==> src/rtl/mips32_ifetch_queue_if.sv <==
// Bus bundle for the MIPS32 instruction prefetch queue: instruction-memory
// req/ack side, branch redirect inputs and the decode-facing valid/ready side.
interface mips32_ifetch_queue_if #(
  parameter int ADDR_W = 10
);
  // imem: imem_req/imem_addr are held until imem_ack; imem_ack is meaningful only
  // while imem_req=1. Decode: a word moves on a clock edge where out_valid and
  // out_ready are both 1; out_valid never waits on out_ready.
  logic              imem_req;
  logic [ADDR_W-1:0] imem_addr;
  logic              imem_ack;
  logic [31:0]       imem_rdata;
  logic              redirect;
  logic [ADDR_W-1:0] redirect_pc;
  logic              out_valid;
  logic              out_ready;
  logic [31:0]       out_ir;
  logic [31:0]       out_npc;
  logic              halted;

  modport master (
    output imem_req, imem_addr, out_valid, out_ir, out_npc, halted,
    input  imem_ack, imem_rdata, redirect, redirect_pc, out_ready
  );

  modport slave (
    input  imem_req, imem_addr, out_valid, out_ir, out_npc, halted,
    output imem_ack, imem_rdata, redirect, redirect_pc, out_ready
  );
endinterface

==> src/rtl/mips32_ifetch_queue.sv <==
// MIPS32 instruction prefetch queue feeding IF/ID: single-outstanding fetch FSM plus FIFO.
// Define IFQ_BYPASS_EN to forward an ack straight to decode when the queue is empty.
module mips32_ifetch_queue #(
  parameter int                DEPTH    = 4,
  parameter int                ADDR_W   = 10,
  parameter logic [ADDR_W-1:0] RESET_PC = '0
) (
  input  logic                  clk1,
  input  logic                  rst_n,
  mips32_ifetch_queue_if.master bus,
  output logic [1:0]            o_dbg_state
);

  localparam int PTR_W = $clog2(DEPTH);
  localparam int CNT_W = PTR_W + 1;

  typedef enum logic [1:0] {
    S_IDLE  = 2'd0,
    S_REQ   = 2'd1,
    S_HALT  = 2'd2,
    S_DRAIN = 2'd3
  } state_t;

  state_t            r_state, w_state_next;
  logic              r_req, w_req_next;
  logic [ADDR_W-1:0] r_addr, w_addr_next;
  logic [ADDR_W-1:0] r_fetch_pc, w_fetch_pc_next;
  logic              r_drop, w_drop_next;

  logic [31:0]       r_mem_ir  [DEPTH];
  logic [ADDR_W-1:0] r_mem_npc [DEPTH];
  logic [PTR_W-1:0]  r_wr_ptr, r_rd_ptr;
  logic [CNT_W-1:0]  r_count, w_count_next;

  logic              w_ack;
  logic              w_fill;
  logic              w_enq;
  logic              w_deq;
  logic              w_byp;
  logic              w_q_empty;
  logic              w_is_hlt;
  logic [ADDR_W-1:0] w_addr_inc;

  // An ack only counts against a live request; during drain it is swallowed.
  assign w_ack      = bus.imem_ack & r_req;
  assign w_fill     = w_ack & ~r_drop & ~bus.redirect;
  assign w_q_empty  = (r_count == '0);
  assign w_is_hlt   = (bus.imem_rdata[31:26] == 6'b111111);
  assign w_addr_inc = r_addr + ADDR_W'(1);
  assign w_deq      = ~w_q_empty & bus.out_ready & ~bus.redirect;

`ifdef IFQ_BYPASS_EN
  assign w_byp = w_fill & w_q_empty;
  assign w_enq = w_fill & ~(w_byp & bus.out_ready);
`else
  assign w_byp = 1'b0;
  assign w_enq = w_fill;
`endif

  always_comb begin
    w_count_next = r_count;
    if (bus.redirect) begin
      w_count_next = '0;
    end else begin
      case ({w_enq, w_deq})
        2'b10:   w_count_next = r_count + CNT_W'(1);
        2'b01:   w_count_next = r_count - CNT_W'(1);
        default: w_count_next = r_count;
      endcase
    end
  end

  always_comb begin
    w_state_next    = r_state;
    w_req_next      = r_req;
    w_addr_next     = r_addr;
    w_fetch_pc_next = r_fetch_pc;
    w_drop_next     = r_drop;
    if (bus.redirect) begin
      w_fetch_pc_next = bus.redirect_pc;
      if (r_state == S_DRAIN) begin
        if (w_ack) begin
          w_state_next = S_IDLE;
          w_req_next   = 1'b0;
          w_drop_next  = 1'b0;
        end
      end else if (r_req && !w_ack) begin
        // The in-flight word belongs to the old path; keep the request up and discard it.
        w_state_next = S_DRAIN;
        w_drop_next  = 1'b1;
      end else begin
        w_state_next = S_IDLE;
        w_req_next   = 1'b0;
        w_drop_next  = 1'b0;
      end
    end else begin
      case (r_state)
        S_IDLE: begin
          if (r_count < CNT_W'(DEPTH)) begin
            w_state_next = S_REQ;
            w_req_next   = 1'b1;
            w_addr_next  = r_fetch_pc;
          end
        end
        S_REQ: begin
          if (w_ack) begin
            w_fetch_pc_next = w_addr_inc;
            if (w_is_hlt) begin
              w_state_next = S_HALT;
              w_req_next   = 1'b0;
            end else if (w_count_next < CNT_W'(DEPTH)) begin
              w_state_next = S_REQ;
              w_req_next   = 1'b1;
              w_addr_next  = w_addr_inc;
            end else begin
              w_state_next = S_IDLE;
              w_req_next   = 1'b0;
            end
          end
        end
        S_HALT: begin
          w_req_next = 1'b0;
        end
        S_DRAIN: begin
          if (w_ack) begin
            w_state_next = S_IDLE;
            w_req_next   = 1'b0;
            w_drop_next  = 1'b0;
          end
        end
        default: begin
          w_state_next = S_IDLE;
          w_req_next   = 1'b0;
        end
      endcase
    end
  end

  always_ff @(posedge clk1 or negedge rst_n) begin
    if (!rst_n) begin
      r_state    <= S_IDLE;
      r_req      <= 1'b0;
      r_addr     <= RESET_PC;
      r_fetch_pc <= RESET_PC;
      r_drop     <= 1'b0;
    end else begin
      r_state    <= w_state_next;
      r_req      <= w_req_next;
      r_addr     <= w_addr_next;
      r_fetch_pc <= w_fetch_pc_next;
      r_drop     <= w_drop_next;
    end
  end

  always_ff @(posedge clk1 or negedge rst_n) begin
    if (!rst_n) begin
      r_wr_ptr <= '0;
      r_rd_ptr <= '0;
      r_count  <= '0;
      for (int i = 0; i < DEPTH; i++) begin
        r_mem_ir[i]  <= '0;
        r_mem_npc[i] <= '0;
      end
    end else begin
      r_count <= w_count_next;
      if (bus.redirect) begin
        r_wr_ptr <= '0;
        r_rd_ptr <= '0;
      end else begin
        if (w_enq) begin
          r_mem_ir[r_wr_ptr]  <= bus.imem_rdata;
          r_mem_npc[r_wr_ptr] <= w_addr_inc;
          r_wr_ptr            <= r_wr_ptr + PTR_W'(1);
        end
        if (w_deq) begin
          r_rd_ptr <= r_rd_ptr + PTR_W'(1);
        end
      end
    end
  end

  assign bus.imem_req  = r_req;
  assign bus.imem_addr = r_addr;
  assign bus.halted    = (r_state == S_HALT);
  assign bus.out_valid = ~w_q_empty | w_byp;
  assign bus.out_ir    = w_byp ? bus.imem_rdata : r_mem_ir[r_rd_ptr];
  assign bus.out_npc   = 32'(w_byp ? w_addr_inc : r_mem_npc[r_rd_ptr]);
  assign o_dbg_state   = r_state;

endmodule

==> src/flat_wrapper.sv <==
// flat-port wrapper written by rule: the top's interface ports become plain ports
module mips32_ifetch_queue_flat 
#(
  parameter int                DEPTH    = 4,
  parameter int                ADDR_W   = 10,
  parameter logic [ADDR_W-1:0] RESET_PC = '0
)
  (clk1, rst_n, o_dbg_state, bus_imem_req, bus_imem_addr, bus_out_valid, bus_out_ir, bus_out_npc, bus_halted, bus_imem_ack, bus_imem_rdata, bus_redirect, bus_redirect_pc, bus_out_ready);
  mips32_ifetch_queue_if #(.ADDR_W(ADDR_W)) bus_i ();
  input  logic clk1;
  input  logic rst_n;
  output logic [1:0] o_dbg_state;
  output wire logic [$bits(bus_i.imem_req)-1:0] bus_imem_req;
  output wire logic [$bits(bus_i.imem_addr)-1:0] bus_imem_addr;
  output wire logic [$bits(bus_i.out_valid)-1:0] bus_out_valid;
  output wire logic [$bits(bus_i.out_ir)-1:0] bus_out_ir;
  output wire logic [$bits(bus_i.out_npc)-1:0] bus_out_npc;
  output wire logic [$bits(bus_i.halted)-1:0] bus_halted;
  input wire logic [$bits(bus_i.imem_ack)-1:0] bus_imem_ack;
  input wire logic [$bits(bus_i.imem_rdata)-1:0] bus_imem_rdata;
  input wire logic [$bits(bus_i.redirect)-1:0] bus_redirect;
  input wire logic [$bits(bus_i.redirect_pc)-1:0] bus_redirect_pc;
  input wire logic [$bits(bus_i.out_ready)-1:0] bus_out_ready;
  assign bus_imem_req = bus_i.imem_req;
  assign bus_imem_addr = bus_i.imem_addr;
  assign bus_out_valid = bus_i.out_valid;
  assign bus_out_ir = bus_i.out_ir;
  assign bus_out_npc = bus_i.out_npc;
  assign bus_halted = bus_i.halted;
  assign bus_i.imem_ack = bus_imem_ack;
  assign bus_i.imem_rdata = bus_imem_rdata;
  assign bus_i.redirect = bus_redirect;
  assign bus_i.redirect_pc = bus_redirect_pc;
  assign bus_i.out_ready = bus_out_ready;
  mips32_ifetch_queue #(.DEPTH(DEPTH), .ADDR_W(ADDR_W), .RESET_PC(RESET_PC)) u_core (.clk1(clk1), .rst_n(rst_n), .bus(bus_i), .o_dbg_state(o_dbg_state));
endmodule
==> config.mk <==
export PLATFORM = asap7
export DESIGN_NAME = mips32_ifetch_queue_flat
export DESIGN_NICKNAME = d
export VERILOG_FILES = /design/src/rtl/mips32_ifetch_queue_if.sv /design/src/rtl/mips32_ifetch_queue.sv /design/src/flat_wrapper.sv
export SDC_FILE = /design/constraint.sdc
export NUM_CORES = 1
export LEC_CHECK = 0
export BUFFER_PORTS_ARGS = -buffer_cell BUFx2_ASAP7_75t_R
export CORE_AREA = 1 1 17.1 17.3
export CORNER = BC
export DETAILED_ROUTE_END_ITERATION = 12
export DIE_AREA = 0 0 18.1 18.3
export PLACE_DENSITY_LB_ADDON = 0.1
export SLEW_MARGIN = 15
export SYNTH_ARGS = -nofsm -noshare
export SYNTH_HDL_FRONTEND = slang
export SYNTH_SLANG_ARGS = --single-unit
==> constraint.sdc <==
# times in ps, capacitances in fF
create_clock -name clk1 -period 265 [get_ports clk1]
set_input_delay 53 -clock clk1 [delete_from_list [all_inputs] [get_ports clk1]]
set_output_delay 53 -clock clk1 [all_outputs]
set_load 5 [all_outputs]
==> asap7_excerpts/config.mk <==
# Some lines of asap7/config.mk
# The design's config.mk overrides what is set with ?=.
export DONT_USE_CELLS          = *x1p*_ASAP7* *xp*_ASAP7*
export DONT_USE_CELLS          += SDF* ICG*
export IO_PLACER_H             ?= M4
export IO_PLACER_V             ?= M5
export MIN_ROUTING_LAYER       ?= M2
export MIN_CLK_ROUTING_LAYER   ?= M4
export MAX_ROUTING_LAYER       ?= M7
==> asap7_excerpts/tech.lef <==
# Some lines of asap7/lef/asap7_tech_1x_201209.lef
LAYER M2
  TYPE ROUTING ;
  DIRECTION HORIZONTAL ;
  WIDTH 0.018 ;
  PITCH 0.045 0.036 ;
END M2
LAYER M3
  TYPE ROUTING ;
  DIRECTION VERTICAL ;
  PITCH 0.036 ;
  WIDTH 0.018 ;
END M3
LAYER M4
  TYPE ROUTING ;
  DIRECTION HORIZONTAL ;
  PITCH 0.048 ;
  WIDTH 0.024 ;
END M4
LAYER M5
  TYPE ROUTING ;
  DIRECTION VERTICAL ;
  PITCH 0.048 ;
  WIDTH 0.024 ;
END M5
LAYER M6
  TYPE ROUTING ;
  DIRECTION HORIZONTAL ;
  PITCH 0.064 ;
  WIDTH 0.032 ;
END M6
LAYER M7
  TYPE ROUTING ;
  DIRECTION VERTICAL ;
  PITCH 0.064 ;
  WIDTH 0.032 ;
  TYPE ROUTING ;
  DIRECTION VERTICAL ;
END M7
# Some lines of asap7/lef/asap7sc7p5t_28_R_1x_220121a.lef
SITE asap7sc7p5t
  CLASS CORE ;
  SIZE 0.054 BY 0.270 ;
END asap7sc7p5t
==> asap7_excerpts/setRC.tcl <==
# Some lines of asap7/setRC.tcl
# Resistance in kohm and capacitance in fF, per um of wire. Final timing uses extracted values instead.
set_layer_rc -layer M2 -resistance 4.62311E-02 -capacitance 1.84542E-01
set_layer_rc -layer M3 -resistance 3.63251E-02 -capacitance 1.53955E-01
set_layer_rc -layer M4 -resistance 2.03083E-02 -capacitance 1.89434E-01
set_layer_rc -layer M5 -resistance 1.93005E-02 -capacitance 1.71593E-01
set_layer_rc -layer M6 -resistance 1.18619E-02 -capacitance 1.76146E-01
set_layer_rc -layer M7 -resistance 1.25311E-02 -capacitance 1.47030E-01
set_wire_rc -signal -resistance 3.23151E-02 -capacitance 1.73323E-01
set_wire_rc -clock -resistance 5.13971E-02 -capacitance 1.44549E-01
==> asap7_excerpts/cells.lib <==
/* An excerpt, not the whole library; the values are those that the flow read. Cells: for some kinds
   of gate, the type with the most total area after synthesis. Some cells of the worst setup path
   after synthesis are included. Delay tables are given for some arcs of that path. Where several
   tables fit an arc's edges, the slowest sets its delay; tables that set no delay on this path are
   left out. Further tables are examples, with their first few index points only. All files have the
   units and conditions of the first. Other cells, attributes and tables are omitted. */
/* asap7/lib/NLDM/asap7sc7p5t_AO_RVT_FF_nldm_211120.lib.gz */
library (asap7sc7p5t_AO_RVT_FF_nldm_211120) {
  delay_model : table_lookup;
  capacitive_load_unit (1,ff);
  leakage_power_unit : "1pW";
  time_unit : "1ps";
  voltage_unit : "1V";
  nom_temperature : 0;
  nom_voltage : 0.77;
  operating_conditions (PVT_0P77V_0C) {
    process : 1;
    temperature : 0;
    voltage : 0.77;
  }
  lu_table_template (delay_template_7x7_x1) {
    variable_1 : input_net_transition;
    variable_2 : total_output_net_capacitance;
  }
  power_lut_template (power_template_7x7_x1) {
    variable_1 : input_transition_time;
    variable_2 : total_output_net_capacitance;
  }
  cell (AO21x1_ASAP7_75t_R) {
    area : 0.08748;
    leakage_power () {
      value : 82.0151;
    }
    pin (Y) {
      direction : output;
      function : "(A1 * A2) + (B)";
      internal_power () {
        related_pin : "B";
        when : "(!A1 * !A2)";
        rise_power (power_template_7x7_x1) {
          index_1 ("5, 10, 20");
          index_2 ("0.72, 1.44");
          values ( \
            "0.124563, 0.130423", \
            "0.118582, 0.123404", \
            "0.11508, 0.119451" \
          );
        }
      }
    }
    pin (A1) {
      direction : input;
      capacitance : 0.620008;
      rise_capacitance : 0.620008;
      fall_capacitance : 0.611597;
    }
    pin (A2) {
      direction : input;
      capacitance : 0.634173;
      rise_capacitance : 0.634173;
      fall_capacitance : 0.634001;
    }
    pin (B) {
      direction : input;
      capacitance : 0.634463;
      rise_capacitance : 0.626818;
      fall_capacitance : 0.634463;
    }
  }
  cell (AOI211x1_ASAP7_75t_R) {
    area : 0.17496;
    pin (Y) {
      direction : output;
      function : "(!A1 * !B * !C) + (!A2 * !B * !C)";
      timing () {
        related_pin : "B";
        timing_sense : negative_unate;
        timing_type : combinational;
        when : "(!A1 * A2 * !C)";
        cell_fall (delay_template_7x7_x1) {
          index_1 ("5, 10, 20, 40, 80, 160, 320");
          index_2 ("0.72, 1.44, 2.88, 5.76, 11.52, 23.04, 46.08");
          values ( \
            "6.54906, 8.30871, 11.7355, 18.4501, 31.783, 58.3779, 111.588", \
            "8.09396, 9.86091, 13.2801, 20.0345, 33.3394, 59.9182, 113.104", \
            "10.3934, 12.6352, 16.5034, 23.271, 36.5158, 63.0766, 116.215", \
            "13.4433, 16.4471, 21.5133, 29.5156, 42.9439, 69.6797, 122.5", \
            "17.4482, 21.3689, 28.0489, 38.6546, 55.3513, 82.5671, 135.028", \
            "22.7237, 27.8871, 36.6245, 50.7423, 72.9747, 107.189, 161.447", \
            "29.3628, 36.3267, 47.6837, 66.4845, 95.2212, 140.809, 210.362" \
          );
        }
      }
    }
    pin (A1) {
      direction : input;
      capacitance : 0.91577;
      rise_capacitance : 0.9071;
      fall_capacitance : 0.91577;
    }
    pin (A2) {
      direction : input;
      capacitance : 0.997;
      rise_capacitance : 0.981187;
      fall_capacitance : 0.997;
    }
    pin (B) {
      direction : input;
      capacitance : 0.975073;
      rise_capacitance : 0.958762;
      fall_capacitance : 0.975073;
    }
    pin (C) {
      direction : input;
      capacitance : 1.05968;
      rise_capacitance : 1.05968;
      fall_capacitance : 1.05803;
    }
  }
}
/* asap7/lib/NLDM/asap7sc7p5t_INVBUF_RVT_FF_nldm_220122.lib.gz */
library (asap7sc7p5t_INVBUF_RVT_FF_nldm_211120) {
  cell (BUFx2_ASAP7_75t_R) {
    area : 0.0729;
    leakage_power () {
      value : 86.9786;
    }
    pin (Y) {
      direction : output;
      function : "A";
    }
    pin (A) {
      direction : input;
      capacitance : 0.577042;
      rise_capacitance : 0.577042;
      fall_capacitance : 0.576706;
    }
  }
}
/* asap7/lib/NLDM/asap7sc7p5t_SIMPLE_RVT_FF_nldm_211120.lib.gz */
library (asap7sc7p5t_SIMPLE_RVT_FF_nldm_250407) {
  lu_table_template (delay_template_7x7) {
    variable_1 : input_net_transition;
    variable_2 : total_output_net_capacitance;
  }
  cell (NAND2x1_ASAP7_75t_R) {
    area : 0.08748;
    cell_leakage_power : 73.0228;
    leakage_power () {
      value : 73.0228;
    }
    pin (Y) {
      direction : output;
      function : "(!A) + (!B)";
      timing () {
        related_pin : "B";
        timing_sense : negative_unate;
        timing_type : combinational;
        cell_rise (delay_template_7x7) {
          index_1 ("5, 10, 20, 40, 80, 160, 320");
          index_2 ("0.72, 1.44, 2.88, 5.76, 11.52, 23.04, 46.08");
          values ( \
            "6.22961, 8.31209, 12.2772, 19.9626, 35.14, 65.3641, 125.764", \
            "7.80387, 9.91639, 13.8902, 21.6295, 36.8554, 67.1283, 127.512", \
            "10.0462, 12.84, 17.2648, 25.0184, 40.2995, 70.6058, 131.058", \
            "13.3297, 16.99, 22.7989, 31.8865, 47.2529, 77.6117, 138.115", \
            "18.2496, 23.0692, 30.6842, 42.7136, 61.0688, 91.7357, 152.261", \
            "25.8527, 32.0535, 42.1948, 58.0262, 82.2779, 119.461, 180.477", \
            "38.1517, 46.3585, 59.5284, 80.5217, 112.785, 161.697, 236.168" \
          );
        }
      }
    }
    pin (A) {
      direction : input;
      capacitance : 1.07898;
      rise_capacitance : 1.07898;
      fall_capacitance : 1.04531;
    }
    pin (B) {
      direction : input;
      capacitance : 1.08055;
      rise_capacitance : 1.07894;
      fall_capacitance : 1.08055;
    }
  }
  cell (NOR2x1_ASAP7_75t_R) {
    area : 0.08748;
    cell_leakage_power : 45.8729;
    leakage_power () {
      value : 45.8729;
    }
    pin (Y) {
      direction : output;
      function : "(!A * !B)";
    }
    pin (A) {
      direction : input;
      capacitance : 1.08944;
      rise_capacitance : 1.05275;
      fall_capacitance : 1.08944;
    }
    pin (B) {
      direction : input;
      capacitance : 1.10419;
      rise_capacitance : 1.10419;
      fall_capacitance : 1.10223;
    }
  }
}
/* asap7/lib/NLDM/asap7sc7p5t_SEQ_RVT_FF_nldm_220123.lib */
library (asap7sc7p5t_SEQ_RVT_FF_nldm_220123) {
  power_lut_template (passive_power_template_7x1) {
    variable_1 : input_transition_time;
  }
  cell (DFFASRHQNx1_ASAP7_75t_R) {
    area : 0.37908;
    leakage_power () {
      value : 190.671;
    }
    pin (QN) {
      direction : output;
      function : "IQN";
    }
    pin (CLK) {
      direction : input;
      capacitance : 0.503152;
      rise_capacitance : 0.503152;
      fall_capacitance : 0.502958;
      internal_power () {
        when : "(!D * !RESETN * !SETN * !QN)";
        rise_power (passive_power_template_7x1) {
          index_1 ("5, 10");
          values ( \
            "0.3345, 0.32966" \
          );
        }
      }
    }
    pin (D) {
      direction : input;
      capacitance : 0.623429;
      rise_capacitance : 0.623429;
      fall_capacitance : 0.620511;
    }
    pin (RESETN) {
      direction : input;
      capacitance : 0.802909;
      rise_capacitance : 0.802909;
      fall_capacitance : 0.800303;
    }
    pin (SETN) {
      direction : input;
      capacitance : 1.16446;
      rise_capacitance : 1.16211;
      fall_capacitance : 1.16446;
    }
    ff (IQN,IQNN) {
      clear : "!SETN";
      clocked_on : "CLK";
      next_state : "!D";
      preset : "!RESETN";
    }
  }
}
## Use of the excerpt's cells after synthesis

Instances and area:

| library cell | count | area (um^2) |
|---|---|---|
| DFFASRHQNx1 | 199 | 75.437 |
| AO21x1 | 229 | 20.033 |
| NOR2x1 | 182 | 15.921 |
| BUFx2 | 91 | 6.634 |
| NAND2x1 | 63 | 5.511 |
| AOI211x1 | 3 | 0.525 |
| other types (29) | 312 | 29.247 |
| all cells | 1079 | 153.309 |

## Slew, load and delay along the worst setup path after synthesis

Ideal clock, no wire load.

- Path type: input port to flip-flop
- Arrival at the input port: 53.0 ps

Arcs:

| library cell | pins | edges | input slew (ps) | load capacitance (fF) | arc delay (ps) | arrival at the output (ps) |
|---|---|---|---|---|---|---|
| BUFx2 | A->Y | fall->fall | 0.0 | 6.99 | 19.3 | 72.3 |
| INVx2 | A->Y | fall->rise | 20.2 | 5.58 | 15.6 | 87.9 |
| AND5x1 | D->Y | rise->rise | 20.5 | 3.19 | 38.0 | 125.9 |
| AOI211x1 | B->Y | rise->fall | 26.9 | 2.61 | 17.4 | 143.3 |
| AO211x2 | A1->Y | fall->fall | 33.6 | 2.28 | 22.5 | 165.7 |
| BUFx2 | A->Y | fall->fall | 10.2 | 7.05 | 22.6 | 188.4 |
| NAND2x1 | B->Y | fall->rise | 20.4 | 0.64 | 9.8 | 198.2 |
| OA21x2 | B->Y | rise->rise | 15.2 | 0.62 | 16.6 | 214.8 |

- Data arrival time: 214.8 ps
- Required time: 250.3 ps
- Slack: 35.5 ps

==> impl_metrics.py <==
metrics = {
    "outcome": {
        "status": "finished with violations",
        "violations": "setup timing",
    },
    "synthesis": {
        "yosysWarnings": 1,
        "synthFlopType": "DFFASRHQNx1",
        "ys_seq_area_share_pct": 49.2,
        "yosys_register_bits": 199,
        "synth.avg_cell_area_um2": 0.142,
        "syn_area_um2": 153,
        "async_flop_share_pct": 100,
        "synth_cell_types": 35,
        "syn_inst": 1079,
    },
    "detailed_routing": {
        "drt-total-wl_um": 2920,
        "vias": 10300,
        "drt-initial-drc-count": 294,
        "dr_wl_m4_um": 298,
        "dr_wl_m3_um": 1480,
        "ant_nets": 0,
        "routedWlPerCell_um": 1.94,
        "drc": 0,
        "drt_pass1_iterations": 4,
        "viasPerCell": 6.87,
        "wl_m2_um": 1070,
    },
    "power_and_ir_drop": {
        "seqPwrFrac_pct": 36.3,
        "power_frac_clock_pct": 19.4,
        "p_sw_mw": 1.73,
        "power_mw": 4.55,
        "p_leak_nw": 94.8,
        "ir_worst_vdd_mv": 11.6,
        "p_sw_share_pct": 38.0,
        "power.density_nw_per_um2": 25400,
        "p_int_mw": 2.82,
        "p_comb_share_pct": 44.2,
    },
    "sta": {
        "fin_crit_ps": 279,
        "worstMarginPinSlew_ps": 121,
        "finalHoldViolCount": 0,
        "drv_slew": 0,
        "setup_viol": 42,
        "layout_setup_ws_ps": -14.4,
        "timing.final.crit_share_pct": 105,
        "maxClockFrequency_ghz": 3.58,
        "clock_skew_ps": 4.88,
        "hold_slack_ps": 3.76,
        "relSlewSlack_pct": 62.2,
        "rsz0062_at_grt": "yes",
    },
    "final_layout": {
        "antenna_cells": 0,
        "area_growth_pct": 16.9,
        "design_area_um2": 179,
        "drive_gt1_share_pct": 24.7,
        "fin_nets": 1422,
    },
    "worst_setup_path": {
        "critPathMaxFanout": 14,
        "crit_path_end_kind": "output pin",
        "arrival_ps": 226,
        "critPathKind": "flip-flop to output pin",
        "rrSetupSlack_ps": 13,
        "r2r-start": "u_core.r_drop",
        "r2r_cells": 7,
        "startpoint_type": "flip-flop",
        "crit_required_ps": 212,
        "reg2reg_to": "u_core.r_mem_ir[46]",
    },
    "floorplanning": {
        "die_area_um2": 331,
        "die_w_um": 18.1,
        "start_util_pct": 59.0,
        "core-area_um2": 260,
        "die_y_um": 18.3,
        "num_rows": 60,
        "pin_count": 126,
    },
    "global_route": {
        "grt-ovfl-total": 0,
        "grt_pass1_wl_um": 4730,
        "grt_use_total_pct": 10.7,
        "grt_max_degree": 51,
        "grt_pass1_vias": 9637,
    },
    "cts": {
        "cts_tree": "done",
        "worstSkewPairLatency_ps": 64,
        "cts.sinks": 199,
        "numCtsBuffers": 17,
        "h-tree-depth": 4,
        "cts_root_buf": "BUFx4",
        "path_clk_slew_ps": 15,
        "clk_path_buf_depth": 2,
    },
    "place": {
        "hpwl_um": 1960,
        "placed_area_um2": 171,
        "dp_slack_ps": 13.7,
        "io_buffers": 103,
        "routabilityCongestion": 0.540,
    },
    "min_path": {
        "hp-class": "input port to flip-flop",
        "hold_path_depth": 2,
        "min_to": "u_core.r_mem_ir[84]",
        "worstHoldStart": "bus_imem_rdata[20]",
    },
    "job": {
        "maxCapViolations": 0,
    },
}
==> final cells by class <==
| type | instances | area, um2 |
|---|---|---|
| Fill cell | 1391 | 80.7 |
| Sequential cell | 199 | 75.4 |
| Multi-Input combinational cell | 710 | 67.2 |
| Timing Repair Buffer | 160 | 15.0 |
| Tie cell | 221 | 9.67 |
| Clock buffer | 22 | 4.26 |
| Tap cell | 120 | 3.50 |
| Inverter | 66 | 2.96 |
| Clock inverter | 8 | 1.15 |
==> worst max-delay path, stage by stage (launching register included) <==
cell,delay (ps)
DFFASRHQNx1,43
BUFx6f,18
BUFx12f,15
BUFx12f,15
NAND2x1,6
OA211x2,25
AO21x1,17
BUFx3,18
==> worst max-delay path by stage <==
stage	from	end	slack, ps	cells past startpoint
2_1_floorplan	bus_redirect	u_core.bus.imem_addr[7]	36	8
3_3_place_gp	bus_imem_ack	u_core.r_mem_ir[38]	17	8
3_5_place_dp	bus_imem_ack	u_core.r_mem_ir[39]	14	8
4_1_cts	u_core.r_rd_ptr[0]	bus_out_npc[5]	-15	7
5_1_grt	u_core.r_rd_ptr[0]	bus_out_npc[5]	-21	7
6_report	u_core.r_rd_ptr[0]	bus_out_npc[5]	-14	7
==> per-layer routing <==
layer | GRT usage [%] | vias up | share of wire, %
M5 | 2.37 | 0 | 2.4
M1 | - | 3897 | -
M2 | 26.0 | 5752 | 37
M4 | 2.84 | 88 | 10
M6 | 0 | 0 | 0
M3 | 21.7 | 603 | 51
M7 | 0 | - | 0
==> layout by cell type (no fill, tap or decap), types with 8 or more instances in the layout <==
master / count
TIELOx1: 22
BUFx10: 18
AND2x2: 19
TIEHIx1: 199
OR3x1: 13
OAI21x1: 45
BUFx3: 38
OA21x2: 21
BUFx2: 93
INVx1: 63
AO21x1: 229
NOR2x1: 181
OA211x2: 46
OR2x2: 44
NAND2x1: 62
XNOR2x2: 8
BUFx6f: 19
DFFASRHQNx1: 199
==> cell families (layout without fill, tap and decap cells) <==
family / after synthesis / after routing / share of synthesized area [%]
DFF: 199 / 199 / 49.2
xor gates and xnor gates: 11 / 11 / 1.17
and+or+nand+nor: 345 / 345 / 20.0
buffers and inverters: 168 / 256 / 6.98
AOI/OAI and AO/OA: 354 / 354 / 22.6
other: 2 / 221 / 0.0571
==> timing repair <==
action | 4_1_cts | 5_1_grt
endpoints found under the hold margin | 5 | 4
endpoints found under the setup margin | 42 | 42
hold buffers | 5 | 4
setup buffers | 3 | 2
gates cloned | 2 | 0
pin swaps | 0 | 0
gates resized for setup | 31 | 10
==> synthesized netlist by cell type (all sizes together) (2+ instances only) <==
cell	number	share of area, %
XNOR2	10	1.1
AO21	229	13
DFFASRHQN	199	49
OR2	44	2.5
AND4	3	0.20
NAND2	63	3.6
AND3	8	0.46
OR4	5	0.34
OA21	21	1.4
OAI21	45	3.4
BUF	102	5.1
AND2	19	1.1
AOI211	3	0.34
OR3	16	0.94
INV	66	1.9
OA211	46	3.5
AOI21	7	0.53
NOR3	2	0.21
NOR2	183	10
==> registers in the layout, indices dropped and copies added, names as in the netlist <==
| name | flops |
|---|---|
| u_core.r_rd_ptr | 2 |
| u_core.r_fetch_pc | 10 |
| u_core.r_mem_npc | 40 |
| u_core.r_wr_ptr | 2 |
| u_core.r_count | 3 |
| u_core.bus.imem_addr | 10 |
| u_core.bus.imem_req | 1 |
| u_core.o_dbg_state | 2 |
| u_core.r_drop | 1 |
| u_core.r_mem_ir | 128 |
==> stage by stage <==
stage	instances	util (%)	TNS, ps
floorplan	1298	-	0
CTS	1500	68.7	-524
global route	1506	69.0	-748
detailed placement	1460	65.8	0
global placement	1460	65.8	0
finish	1506	69.0	-438
==> power by group through the flow <==
| stage | Sequential [mW] | Combinational [mW] | Clock (mW) |
|---|---|---|---|
| floorplan | 1.64 | 1.57 | 0 |
| global placement | 1.68 | 1.92 | 0 |
| detailed placement | 1.68 | 1.93 | 0 |
| CTS | 1.65 | 2.01 | 0.889 |
| global route | 1.67 | 2.10 | 0.920 |
| finish | 1.65 | 2.01 | 0.883 |
Note: power is estimated with default switching activity, not from simulation.
